<file path="src/rtl/hazard_sched.sv">
// hazard_sched -- in-order pipeline hazard scheduler.
//
// Keeps a 32-entry scoreboard of 2-bit pending-write counts and derives the
// PC / pipeline-register write enables and bubble-insert controls from it.
// Priority: mem_busy (freeze) > branch flush > RAW/WAW hazard stall > normal.
//
// Ports:
//   i_clk, i_rst                       clock, async active-high reset
//   valid_ifid, rs1/rs2_ifid, rs*_used instruction in ID and its sources
//   rd_ifid, rdwren_ifid               destination of the instruction in ID
//   pcsel_exmem, is_br/is_uncbr_exmem  redirect resolved in EX/MEM
//   mem_busy                           LSU stall, freezes the whole pipe
//   pc_wren, wren_ifid, pipe_en        write enables
//   clear_ifid/idex/exmem              synchronous bubble inserts
//
// Optional: define HAZARD_SCHED_PERF_EN to add the saturating 16-bit
// stall_cycles and flush_count counters as outputs.
module hazard_sched (
    input  logic        i_clk,
    input  logic        i_rst,
    input  logic        valid_ifid,
    input  logic [4:0]  rs1_ifid,
    input  logic [4:0]  rs2_ifid,
    input  logic        rs1_used,
    input  logic        rs2_used,
    input  logic [4:0]  rd_ifid,
    input  logic        rdwren_ifid,
    input  logic        pcsel_exmem,
    input  logic        is_br_exmem,
    input  logic        is_uncbr_exmem,
    input  logic        mem_busy,
    output logic        pc_wren,
    output logic        wren_ifid,
    output logic        clear_ifid,
    output logic        clear_idex,
    output logic        clear_exmem,
    output logic        pipe_en
`ifdef HAZARD_SCHED_PERF_EN
    ,
    output logic [15:0] stall_cycles,
    output logic [15:0] flush_count
`endif
);

    // One pending count per architectural register; 3 covers EX, MEM, WB.
    logic [31:0][1:0] scb;

    logic flush, hazard, issue;
    logic rs1_busy, rs2_busy, rd_busy;

    assign flush    = pcsel_exmem & (is_br_exmem | is_uncbr_exmem);
    assign rs1_busy = rs1_used & (rs1_ifid != 5'd0) & (scb[rs1_ifid] != 2'd0);
    assign rs2_busy = rs2_used & (rs2_ifid != 5'd0) & (scb[rs2_ifid] != 2'd0);
    // A pending write to rd blocks reissue so one register never has two
    // writers in flight (the count would otherwise be overwritten early).
    assign rd_busy  = rdwren_ifid & (rd_ifid != 5'd0) & (scb[rd_ifid] != 2'd0);
    assign hazard   = valid_ifid & (rs1_busy | rs2_busy | rd_busy);
    assign issue    = valid_ifid & rdwren_ifid & (rd_ifid != 5'd0)
                    & ~hazard & ~flush & ~mem_busy;

    always_comb begin
        pc_wren     = 1'b1;
        wren_ifid   = 1'b1;
        pipe_en     = 1'b1;
        clear_ifid  = 1'b0;
        clear_idex  = 1'b0;
        clear_exmem = 1'b0;
        if (i_rst) begin
            pc_wren     = 1'b0;
            wren_ifid   = 1'b0;
            pipe_en     = 1'b0;
            clear_ifid  = 1'b1;
            clear_idex  = 1'b1;
            clear_exmem = 1'b1;
        end else if (mem_busy) begin
            // Full freeze; a concurrent flush stays on the frozen EX/MEM
            // inputs and is applied once mem_busy drops.
            pc_wren   = 1'b0;
            wren_ifid = 1'b0;
            pipe_en   = 1'b0;
        end else if (flush) begin
            clear_ifid  = 1'b1;
            clear_idex  = 1'b1;
            clear_exmem = 1'b1;
        end else if (hazard) begin
            // Hold PC and IF/ID, push a bubble into ID/EX.
            pc_wren    = 1'b0;
            wren_ifid  = 1'b0;
            clear_idex = 1'b1;
        end
    end

    always_ff @(posedge i_clk or posedge i_rst) begin
        if (i_rst) begin
            scb <= '0;
        end else if (!mem_busy) begin
            for (int i = 0; i < 32; i++) begin
                if (i == 0)
                    scb[i] <= 2'd0;
                else if (flush && scb[i] == 2'd3)
                    // Count 3 belongs to the instruction leaving ID/EX, which
                    // the flush squashes, so its write never happens.
                    scb[i] <= 2'd0;
                else if (scb[i] != 2'd0)
                    scb[i] <= scb[i] - 2'd1;
            end
            if (issue)
                scb[rd_ifid] <= 2'd3;
        end
    end

`ifdef HAZARD_SCHED_PERF_EN
    always_ff @(posedge i_clk or posedge i_rst) begin
        if (i_rst) begin
            stall_cycles <= 16'd0;
            flush_count  <= 16'd0;
        end else begin
            if (hazard && !flush && !mem_busy && stall_cycles != 16'hFFFF)
                stall_cycles <= stall_cycles + 16'd1;
            if (flush && !mem_busy && flush_count != 16'hFFFF)
                flush_count <= flush_count + 16'd1;
        end
    end
`endif

endmodule

</file>
<file path="config.mk">
export PLATFORM = ihp-sg13g2
export DESIGN_NAME = hazard_sched
export DESIGN_NICKNAME = d
export VERILOG_FILES = /design/src/rtl/hazard_sched.sv
export SDC_FILE = /design/constraint.sdc
export NUM_CORES = 1
export LEC_CHECK = 0
export BUFFER_PORTS_ARGS = -buffer_cell sg13g2_buf_4
export CAP_MARGIN = 20
export CORE_ASPECT_RATIO = 0.75
export CORE_MARGIN = 20
export CORE_UTILIZATION = 28
export DETAILED_ROUTE_END_ITERATION = 16
export GPL_TIMING_DRIVEN = 0
export SYNTH_ARGS = -nofsm -noshare
export SYNTH_HDL_FRONTEND = slang
export SYNTH_SLANG_ARGS = --single-unit
</file>
<file path="constraint.sdc">
create_clock -name i_clk -period 4.2 [get_ports i_clk]
set_input_delay 0.84 -clock i_clk [delete_from_list [all_inputs] [get_ports i_clk]]
set_output_delay 0.84 -clock i_clk [all_outputs]
set_load 0.05 [all_outputs]
</file>
# After elaboration in Yosys (flattened, before gate mapping)
# Index checks and enable logic that the tools add are counted.
# Widths: inputs -> output; s select.
dict set report totals {
  reg_bits 64
  inputBits 25
  elab_cells 302
}
dict set report op_classes {
  mux 115
  n_reduce_logical 69
  addsub 31
  eq_ne 31
  order_cmp 4
  bitwise_logic 20
}
# op n
set ops {}
lappend ops {{$mux 2} 97}
lappend ops {{$reduce_bool 2->1} 34}
lappend ops {{$mux 64} 1}
lappend ops {{$or 64x64->64} 1}
lappend ops {{$eq 2x2->1 const B} 31}
lappend ops {{$sub 2x1->2 const B} 31}
lappend ops {{$logic_and 1x1->1} 32}
lappend ops {{$bmux 2 s5} 3}
lappend ops {{$lt 5x6->1 const B} 3}
lappend ops {{$reduce_bool 5->1} 3}
lappend ops {{$and 1x1->1} 13}
lappend ops {{$mux 1} 13}
lappend ops {{$demux 2 s5} 1}
lappend ops {{$ge 5x1->1 const B} 1}
lappend ops {{$not 1->1} 3}
lappend ops {{$or 1x1->1} 3}

# Depth between registers and ports, before layout
# Gate-level depths: netlist of the first run.
dict set report logic_depth {
  depth_word 12
  depth_mapped 11
  ltp_nobuf 7
}

# Worst setup path before layout of the first run
# Ideal clock, no wire load.
dict set report synth_path {
  kind {input to output}
  from {input i_rst}
  to {output wren_ifid}
  t_arrival_ns 2.606
  n_path_buf 1
  path_slack_ns 0.754
  required_time_ns 3.360
  path_stages 5
  cell_sequence {inv_1 -> nand2_1 -> a21oi_1 -> a21o_1 -> buf_1}
}
dict set report synth_via {
  elab_chain_cells 1
}
# element line_no
set synth_rtl {}
lappend synth_rtl {{start: declaration} 20} ;# input logic i_rst,
lappend synth_rtl {{$mux 1} -}
lappend synth_rtl {{end: declaration} 33} ;# output logic wren_ifid,
# Every way passes these cells.

# Worst setup path in the final report of the first run
dict set report layout_path {
  from {input rd_ifid[1]}
  to {output clear_idex}
}
dict set report layout_via {
  elab_chain_cells 10
  word_cells_on_any_way 12
  classes_between {mux: 6; bitwise: 4; reduce/logical: 2}
}
# element line_no
set layout_rtl {}
lappend layout_rtl {{start: declaration} 26} ;# input logic [4:0] rd_ifid,
lappend layout_rtl {{$bmux 2 s5} 56} ;# assign rd_busy = rdwren_ifid & (rd_ifid != 5'd0) & (scb[rd_ifid] != 2'd0);
lappend layout_rtl {{$mux 2 (not written as such)} 56}
lappend layout_rtl {{$reduce_bool 2->1} 56}
lappend layout_rtl {{$and 1x1->1 *} 56}
lappend layout_rtl {{$or 1x1->1 *} 57} ;# assign hazard = valid_ifid & (rs1_busy | rs2_busy | rd_busy);
lappend layout_rtl {{$and 1x1->1 *} 57}
lappend layout_rtl {{$mux 1 *} 85} ;# end else if (hazard) begin
lappend layout_rtl {{$mux 1 *} 81} ;# end else if (flush) begin
lappend layout_rtl {{$mux 1 *} 75} ;# end else if (mem_busy) begin
lappend layout_rtl {{$mux 1 *} 68} ;# if (i_rst) begin
lappend layout_rtl {{end: declaration} 35} ;# output logic clear_idex,
# Mark *: on every way between the ends. The rest lies on a longest branch, timed or not. The select of a mux whose other input is x is not followed.

==> results of run 1 <==
## metrics by stage
stage | hold slack [ns] | power [mW] | util, % | worst slack [ns] | instances
after floorplan | 0.335 | 0.944 | - | 0.754 | 522
after global placement | 0.350 | 0.998 | 29.9 | 0.305 | 542
after detailed placement | 0.351 | 1.01 | 31.0 | 0.331 | 583
after CTS | 0.360 | 1.81 | 33.7 | 0.323 | 602
after global routing | 0.370 | 1.85 | 33.7 | 0.187 | 602
final | 0.360 | 1.80 | 33.7 | 0.359 | 602
## worst max-delay path: cells and delay by family
kind,cells,cell delay (ns)
AO/OA/AOI/OAI,4,0.54
buffers and inverters,7,1.22
AND/OR/NAND/NOR,3,0.40
## worst paths after layout
kind                            start         end  slack (ns)  cells past startpoint
min reg2reg                   scb[21]     scb[21]        0.36                      2
min in group asynchronous       i_rst     scb[51]        0.95                      3
max reg2reg                   scb[37]     scb[42]        1.72                     11
max in group asynchronous       i_rst      scb[2]        2.45                      6
min                           scb[21]     scb[21]        0.36                      2
max                        rd_ifid[1]  clear_idex        0.36                     14
## cells by family after synthesis
logic type / count (synthesis)
multiplexers: 22
AO/OA/AOI/OAI: 154
buffers and inverters: 86
AND/OR/NAND/NOR: 198
flip-flops: 62
## cell type report
type | count | area share [%]
multi-input combinational | 374 | 43.5
sequential | 62 | 31.9
clock buffer | 17 | 7.88
buffer | 42 | 7.74
inverter | 44 | 2.63
clock inverter | 2 | 0.114
timing repair buffer | 61 | 6.18
## layer usage
metal   vias up  part of all wire (%)  global-route usage, %
Metal5        -                  0.34                      0
Metal4        5                   2.5                      0
Metal3      105                    51                   11.8
Metal1     2070                     -                      -
Metal2     1975                    46                   13.0
## power breakdown
part / switching [mW] / internal (mW)
sequential: 0.00215 / 0.804
combinational: 0.107 / 0.0942
clock: 0.224 / 0.571
## cell usage in the layout, fill, tap and decap left out, drive strengths merged, types with 6 or more instances in the layout
| cell type | netlist | layout |
|---|---|---|
| nand2 | 10 | 10 |
| mux4 | 15 | 15 |
| mux2 | 7 | 7 |
| nor2b | 35 | 35 |
| or2 | 9 | 9 |
| o21ai | 40 | 40 |
| inv | 44 | 46 |
| nor4 | 6 | 6 |
| nor3 | 47 | 47 |
| nand3 | 34 | 34 |
| a21oi | 45 | 45 |
| buf | 42 | 120 |
| a21o | 64 | 64 |
| dfrbpq | 62 | 62 |
| nor2 | 38 | 38 |
==> results.txt, run 1 <==
- Final routed DRC violation total: 0
* Crit Path Max Fanout: 8
- In this run, post-CTS hold repair placed 0 buffers.
- Clock skew on the completed layout was measured at 0.00646 ns.
- RSZ-0062 raised after global routing: no
- Registers take 3040 um^2.
* Clock latency reported for the late side of the worst-skew pair: 0.30 ns
* Fill cell total of the finished layout: 1833
* Number of flip-flops under the largest register name: 62
* Sort of element at the end of the critical path: primary output
* Post-Synthesis Cells: between 500 and 600
- From left edge to right edge, the die measures 237 um.
- The die covers 44600 um^2.
- Placement Cell Area: 8750 um^2
- Ys flop type: sg13g2_dfrbpq_1
- Number of CTS-inserted buffers: 17
- Library cell with the highest instance count after synthesis: sg13g2_a21o_1
* Number of global-route vias before repair: 4274
* Clock-pin slew reported for the worst setup and hold paths after clock tree synthesis: 0.03 ns
- Number of placement rows: 38
- Inserted Diodes: 0
- Root buffer selected by CTS: sg13g2_buf_8
* Pin count of the biggest net entering global routing: 17
* Metal2 wire length: 9300 um
* Final critical-path share of the clock period: about nine tenths
- Measured against its own limit, the worst slew margin works out to between 70% and 80%.
* Worst path arrival time: 3.00 ns
* Wire length on Metal4: between 500 and 600 um
- Total non-filler cell area in the finished layout: 9510 um^2
- By area the synthesized netlist is led by sg13g2_dfrbpq_1 37%, sg13g2_a21o_1 10%, sg13g2_mux4_1 7.0%.
* Total vias in the final route: 4155
- The first detailed-routing pass took 4 iterations.
* Share of cell area taken by muxes after synthesis: 8.55%
- For the pin with the worst max-slew slack, the measured transition is 0.549 ns.
- Post-CTS timing repair inserted 0 buffers for setup.
- Worst Setup Start Kind: input port
* Total routed wirelength: 20400 um
- Complex-gate fraction of the synthesized area: 20.3%
- On the critical path, the stage with the largest delay is an instance of sg13g2_buf_1.
- Leftover overflow at the end of global routing: 0
- Measured along the y axis, the die boundary spans 188 um.
- For the final routed database, the setup TNS stands at 0 ns.
- The max-fanout violation count is 1.
- The clock drives 62 sinks.
* Failing checks: fanout limit
- The run finished, with violations left.
* Area of combinational cells with multiple inputs: around 4100 um^2
- Input and output buffers added on the ports amount to 20.
- In this run the remaining antenna-violating nets after routing total 0.
- H-tree Lvls: 4
* Sequential cell area fraction in the yosys report: 37.2%
* Resize count post-CTS: 0
- CTS tree: built
- For this run, the total global-route usage over all layers was measured as under 10%.
* Estimated wirelength of the detail-placed design: 15800 um
* First-pass GRT wire length: approximately 31000 um
- Worst vdd ir: about 4900 uV
* Routability congestion estimate from global placement: 0.472
* Netlist area before placement: 8170 um^2
* Tapcells inserted: 0
- Area share of and/or/nand/nor cells after synthesis: 21.9%
- Number of unique standard cell types used by synthesis: 33
- Power spread over the standard cell area amounts to 190 nW/um^2.
- The synthesized design devotes to its leading area cell type 37.2% of total area.
- Critical path start-end classification: in -> out
- Largest registers: scb: 62 flops
* Routed wire length per instance: about 34 um
- The commonest cells after synthesis are 64 x sg13g2_a21o_1, 62 x sg13g2_dfrbpq_1, 46 x sg13g2_nor3_1, 45 x sg13g2_a21oi_1.
* Yosys reg bits: 62
- Net count after synthesis: roughly 550
- For this run, the top clock speed supported by timing is 260 MHz.
- Final number of setup-violating endpoints: 0
- By area, the combinational part of the netlist is dominated by simple AND/OR/NAND/NOR gates.
- Once the floorplan was initialized, standard cells occupied approximately 29% of the core.
- Walking the worst path, the cells encountered are buf_4 > or2_2 > buf_8 > buf_1 > o21ai_1 > a221oi_1 > or4_1 > nand4_1 > a221oi_1 > buf_8 > buf_1 > buf_16 > o21ai_1 > buf_4.
* Parity-gate share of the synthesized area counting xor and xnor cells: 0%
- Subtracting the final worst setup slack from the clock period gives 3.84 ns.
- Hold Fails Final Rpt: 0
- I/O pin total: 31
* Initial antenna violation count: 0
- Each instance of the synthesized netlist takes up on average 15.6 um^2.
* Top reg by flops: scb
- Number of pins exceeding their max-slew limit in the final report: 0
- Fraction of layout instances using a drive strength above 1: 10.6%
* Worst path max stage delay: 0.43 ns
* Synthesis warning total: 1
- The area growth from synthesis to layout is 16.5%.
- Summed over all nets, wire length on Metal3 after detailed routing comes to ~10000 um.
- Data on the critical path is required at its endpoint by approximately 3.4 ns.
* Max-cap violations: 0
- Mean number of vias per cell: 6.90
- Summed over all cells, the static leakage comes to 1230 nW.
- Post-synthesis cell type with the largest combined area: sg13g2_dfrbpq_1
* Max clock buf depth: 2
- The net count of the finished layout is 627.
* Number of DRC markers in iteration 0: 186
* Hold Crit Class: reg -> reg
- Total core area: between 20000 and 30000 um^2
Power figures use the tool's default switching activity.
==> run 2: changes to the inputs <==
--- a/config.mk
+++ b/config.mk
@@ -11,7 +11,7 @@
 export CORE_MARGIN = 20
 export CORE_UTILIZATION = 28
 export DETAILED_ROUTE_END_ITERATION = 16
-export GPL_TIMING_DRIVEN = 0
+export GPL_TIMING_DRIVEN = 1
 export SYNTH_ARGS = -nofsm -noshare
 export SYNTH_HDL_FRONTEND = slang
 export SYNTH_SLANG_ARGS = --single-unit
==> constraint.sdc (replaced) <==
create_clock -name i_clk -period 4.1 [get_ports i_clk]
set_input_delay 0.82 -clock i_clk [delete_from_list [all_inputs] [get_ports i_clk]]
set_output_delay 0.82 -clock i_clk [all_outputs]
set_load 0.05 [all_outputs]
==> results.txt, run 2 (same netlist as run 1, synthesis figures left out) <==
- Result of the run: complete, but fails checks
- Failing checks: fanout limit
- For this block, the initial DRC count from the detailed router was 167.
- Number of cells in the design after placement: 561
* Routability congestion estimate from global placement: approximately 0.46
- Worst path arrival time: 2.30 ns
- On the critical path the largest part of the delay comes from buffers and inverters.
- For this run, the top clock speed supported by timing is between 300 and 400 MHz.
- Die width: around 240 um
* Number of buffers added for setup after CTS: 0
* Hold buffers post-CTS: 0
* Rel. slew slack: 86.8%
- In the routed design, unresolved DRC markers number 0.
* Clock latency reported for the late side of the worst-skew pair: 0.30 ns
* Master of the slowest instance on the critical path: sg13g2_a221oi_1
* Worst Setup Start Kind: input port
- H-tree Lvls: 4
* Root buffer selected by CTS: sg13g2_buf_8
- The setup check on the worst reg-to-reg path leaves a slack of between 1.5 and 2 ns.
- The final layout contains routed wiring with a total length of 17200 um.
- Most frequent CP cell: sg13g2_buf_4
- The most critical setup path has its startpoint at rd_ifid[1].
- Number of global-route vias before repair: 4023
- Between clock sinks in the finished design, the worst skew comes to 0.00457 ns.
* Clock-pin slew reported for the worst setup and hold paths after clock tree synthesis: approximately 0.03 ns
- Once detailed placement completed, the half-perimeter wirelength came to 13400 um.
* Number of pins exceeding their max-slew limit in the final report: 0
* Filler-free cell count of the finished design: 580
- For this design, the sink count on the clock tree is 62.
- Transition time of the tightest slew-check pin: between 0.3 and 0.4 ns
- TritonCTS built the clock tree.
* R2R Path Start: scb[39]
- Traced cell by cell, the critical path runs through buf_4 > buf_1 > inv_2 > mux4_1 > nor2_1 > nor3_1 > nand4_1 > a221oi_1 > o21ai_1 > buf_4.
* Leakage power total: 1250 nW
- Worst R2R Path Depth: 12
- Total Nets Final: approximately 610
- TritonRoute pass-1 iters: 4
* Minimum clock period: 3.12 ns
* Final critical-path share of the clock period: 76.0%
* Final number of setup-violating endpoints: 0
* Data required, critical path: 3.28 ns
- Die Y: 188 um
- Number of CTS-inserted buffers: 17
* Inserted Diodes: 0
- Port Buffers: 30
- Overall routing resource usage: between 5 and 6%
- Summed negative setup slack over all endpoints: 0 ns
- After floorplanning, the core was divided into 38 placement rows.
* Sort of element at the end of the critical path: primary output
- Tapcells inserted: 0
* Resize count post-CTS: 0
- The count of nets left with antenna violations once routing finished came out at 0.
- Mean number of vias per cell: 6.68
* Number of max-fanout violations in the final report: 1
* Largest registers: scb: 62 flops
- Pin count of the biggest net entering global routing: 17
- Leading cell type in the layout, fill and taps excluded: sg13g2_a21o_1
* Starting density of the core: 28.9%
* Critical path start-end classification: in -> out
* Layout Area Growth over Synthesis: 10.2%
- Endpoint of the lowest-slack register-to-register path: scb[63]
- Critical path buffers and inverters: 4
- Counting flops per register, the top entry is scb.
* Total vias in the final route: 3875
- Initial antenna violation count: 0
- The final hold violation count came to 0.
- Number of stages on the worst setup path: 10
- Max-cap violations: 0
- Crit Path Max Fanout: 8
* Leftover overflow at the end of global routing: 0
- Routed wire length per instance: 29.6 um
- End point of the critical path: clear_idex
- Commonest cells after routing, fill and taps aside: 64 x sg13g2_a21o_1, 62 x sg13g2_dfrbpq_1, 51 x sg13g2_buf_1
* Fraction of layout instances using a drive strength above 1: 9.48%
- Total core area: 28300 um^2
* RSZ-0062 raised after global routing: no
* Number of flip-flops under the largest register name: between 60 and 70
- Total Die Area: 44600 um^2
- Hold Crit Class: reg -> reg
- The first global-routing pass estimated 26600 um of wire.
- On the worst path, the slowest cell contributes a delay of 0.25 ns.
- For this design the ratio of total power to cell area is 198 nW/um^2.
- In this run the count of I/O pins placed on the die edge is 31.
- Counting along the longest clock path gives a buffer depth of 2.
* Worst vdd ir: approximately 3600 uV
## run 2: changes by cell type in the layout (fill, tap and decap cells not counted)
cell | before | now
sg13g2_buf_1 | 64 | 51
sg13g2_buf_16 | 24 | 16
sg13g2_buf_2 | 3 | 0
sg13g2_buf_4 | 21 | 30
sg13g2_buf_8 | 8 | 1
## run 2: tightest hold or removal path, delay by kind of cell (launching register included)
family	cells	cell delay [ns]
AO/OA/AOI/OAI	1	0.07
flip-flops	1	0.18
AND/OR/NAND/NOR	1	0.08
## run 2: layer usage
layer / up-vias / track usage [%] / routed length (um)
Metal2: 1755 / 11.3 / 7610
Metal3: 101 / 9.74 / 8660
Metal4: 5 / 0.0673 / 789
Metal5: - / 0 / 100
Metal1: 2014 / - / -
## run 2: how the worst min path moves through the flow
stage             from      end  slack [ns]  cells past startpoint
2_1_floorplan   scb[5]   scb[5]        0.34                      2
3_3_place_gp   scb[25]  scb[25]        0.35                      2
3_5_place_dp    scb[5]   scb[5]        0.35                      2
4_1_cts        scb[49]  scb[49]        0.36                      2
5_1_grt         scb[5]   scb[5]        0.38                      2
6_report       scb[49]  scb[49]        0.36                      2
## run 2: power breakdown
group          internal [mW]  switching (mW)
clock                  0.584           0.218
sequential             0.824         0.00211
combinational         0.0567          0.0908
total                   1.46           0.311
## run 2: per-stage QoR
| step | cell area, um^2 | setup slack, ns | hold slack, ns | utilization, % | power (mW) |
|---|---|---|---|---|---|
| finish | 9000 | 0.984 | 0.362 | 31.8 | 1.78 |
| global route | 9000 | 0.862 | 0.379 | 31.8 | 1.83 |
| CTS | 9000 | 1.01 | 0.363 | 31.8 | 1.79 |
| detailed placement | 8240 | 0.904 | 0.354 | 29.1 | 0.980 |
| global placement | 8240 | 0.986 | 0.351 | 29.1 | 0.980 |
| floorplan | 8170 | 0.694 | 0.335 | - | 0.968 |
## run 2: layout make-up
class	instances	area (um^2)
inverter	44	250
fill	1856	19300
multi-input combinational	374	4140
sequential	62	3040
clock buffer	17	749
timing repair buffer	81	806
clock inverter	2	10.9
==> run 3: changes to the inputs <==
==> constraint.sdc (replaced) <==
create_clock -name i_clk -period 3.22 [get_ports i_clk]
set_input_delay 0.644 -clock i_clk [delete_from_list [all_inputs] [get_ports i_clk]]
set_output_delay 0.644 -clock i_clk [all_outputs]
set_load 0.05 [all_outputs]
==> results.txt, run 3 (same netlist as run 1, synthesis figures left out) <==
- I/O pin total: 31
- Clock latency reported for the late side of the worst-skew pair: 0.30 ns
- Inserted Diodes: 0
- For the final database, setup skew stands at ~0.0099 ns.
- Top reg by flops: scb
- Total Die Area: ~45000 um^2
* Port Buffers: 30
- The number of gates resized after CTS was 0.
- The final hold violation count came to 0.
* Initial antenna violation count: 0
- The number of buffers and inverters on the critical path is 3.
* Rel. slew slack: 77.5%
* CP delay by family, top: simple AND/OR/NAND/NOR gates
- Worst path max stage delay: 0.27 ns
* Layout Area Growth over Synthesis: 10.4%
- The net count of the finished layout is between 600 and 700.
- Of the available clock period, the critical path in the final layout requires between 80% and 90%.
- The checks that failed: fanout limit.
- In this run the critical register-to-register path is launched from scb[6].
* Total vias in the final route: 3968
* Tapcells inserted: 0
* Die Y: 188 um
- CTS tree: built
- Root buffer selected by CTS: sg13g2_buf_8
- Minimum clock period: roughly 2.6 ns
* Leakage power total: 1250 nW
- The core region is ~28000 um^2.
- In this run the remaining antenna-violating nets after routing total 0.
- Result of the run: complete, but fails checks
- The clock tree synthesis step divided the H-tree into 4 levels.
* Internal reg-to-reg setup slack: 1.02 ns
- By instance count, the cell type seen most on the critical path is sg13g2_buf_4.
- Number of flip-flops under the largest register name: just over 60
* Launching element of the worst setup path: rd_ifid[1]
- First-pass GRT wire length: 27300 um
- Leftover overflow at the end of global routing: 0
* Number of global-route vias before repair: 4033
* Master of the slowest instance on the critical path: sg13g2_a221oi_1
* Final number of setup-violating endpoints: 0
* Starting density of the core: 28.9%
* Max clock buf depth: 2
- Cells fill 31.9% of the core in the end.
* Achievable clock frequency: 384 MHz
- Fill cell total of the finished layout: 1854
- Clock tree synthesis inserted a total of 17 buffers.
- The floorplan has 38 rows.
- The routed design uses approximately 8900 um of Metal3 wire.
- Count of clock tree sinks: 62
- Worst vdd ir: about 4500 uV
- Mean number of vias per cell: a little under 7
* Filler-free cell count of the finished design: 582
- TritonRoute pass-1 iters: 4
- Max-cap violations: 0
- Number of cells in the design after placement: 563
* Sort of element at the end of the critical path: primary output
* Number of pins exceeding their max-slew limit in the final report: 0
- The finished cells cover 9010 um^2.
- Fraction of layout instances using a drive strength above 1: 9.62%
- In the detailed route, the total length drawn on Metal4 is between 600 and 700 um.
* Commonest cells after routing, fill and taps aside: 64 x sg13g2_a21o_1, 62 x sg13g2_dfrbpq_1, 52 x sg13g2_buf_1
- After clock tree synthesis, the clock-pin slew on the worst setup and hold paths is ~0.03 ns.
* Routed wire length per instance: 30.3 um
- Detailed placement finished with a half-perimeter wire length of 13900 um.
- Routability congestion estimate from global placement: about 0.49
* Overall routing resource usage: 5.43%
- The die is roughly 240 um wide.
- Summed over all failing endpoints, the final setup total negative slack is 0 ns.
- Metal2 wire length: ~8000 um
- After clock tree synthesis, the setup repair step added 0 buffers.
- At the worst endpoint, the arrival time is 1.96 ns.
- The critical path is of the in -> out type.
- After detailed placement, the total cell area comes to 8250 um^2.
- Entering global routing, the biggest net connects 17 pins.
- STA classifies the critical path startpoint as an input port.
* Final routed DRC violation total: 0
* Overall power of the completed layout: 2.27 mW
* Crit Path Max Fanout: 7
* Number of max-fanout violations in the final report: 1
* Transition time of the tightest slew-check pin: 0.563 ns
- The tightest min-delay check is of the reg -> reg type.
* Worst Hold Launch: scb[41]
- STA puts the critical path data required time at 2.58 ns.
- Total routed wirelength: 17700 um
- RSZ-0062 raised after global routing: no
- Cell area power density: 252 nW/um^2
- The signal on the critical path passes through buf_4 > buf_1 > and2_1 > nor4_1 > nor4_2 > nand4_1 > a221oi_1 > o21ai_1 > buf_4.
- Largest registers: scb: 62 flops
* Number of DRC markers in iteration 0: 222
- Leading cell type in the layout, fill and taps excluded: sg13g2_a21o_1
* Hold buffers post-CTS: 0
-- run 3: changes by cell type in the layout (fill, tap and decap cells not counted), sizes merged --
cell | previous run | this run
buf | 98 | 100
-- run 3: layout make-up --
type | instances | area (um^2) | area share [%]
clock buffer | 17 | 749 | 8.31
clock inverter | 2 | 10.9 | 0.121
inverter | 44 | 250 | 2.78
multi-input combinational | 374 | 4140 | 46.0
sequential | 62 | 3040 | 33.7
timing repair buffer | 83 | 822 | 9.12
-- run 3: report_power, final --
part / internal, mW / switching [mW]
clock network: 0.744 / 0.280
registers: 1.05 / 0.00284
logic: 0.0732 / 0.117
total: 1.87 / 0.400
-- run 3: final timing paths --
| path | endpoint | depth (start not counted) |
|---|---|---|
| min in group asynchronous | scb[5] | 2 |
| worst max register to register | scb[43] | 11 |
| worst max-delay path | clear_idex | 9 |
| max in group asynchronous | scb[57] | 5 |
| worst min register to register | scb[41] | 2 |
| worst min-delay path | scb[41] | 2 |
-- run 3: worst min-delay path, stage by stage (launching register included) --
cell and delay [ns]:
sg13g2_dfrbpq_1 0.18, sg13g2_nor2b_1 0.07, sg13g2_a21o_1 0.07
-- run 3: routing by layer --
metal / GRT usage [%] / up-vias / part of all wire, %
Metal5: 0 / - / 0.37
Metal4: 0 / 6 / 3.8
Metal3: 10.1 / 102 / 51
Metal2: 11.7 / 1843 / 45
Metal1: - / 2017 / -
-- run 3: stage by stage --
stage | worst slack (ns) | hold WS, ns
2_1_floorplan | 0.166 | 0.335
3_3_place_gp | 0.644 | 0.351
3_5_place_dp | 0.576 | 0.352
4_1_cts | 0.649 | 0.359
5_1_grt | 0.512 | 0.374
6_report | 0.616 | 0.357
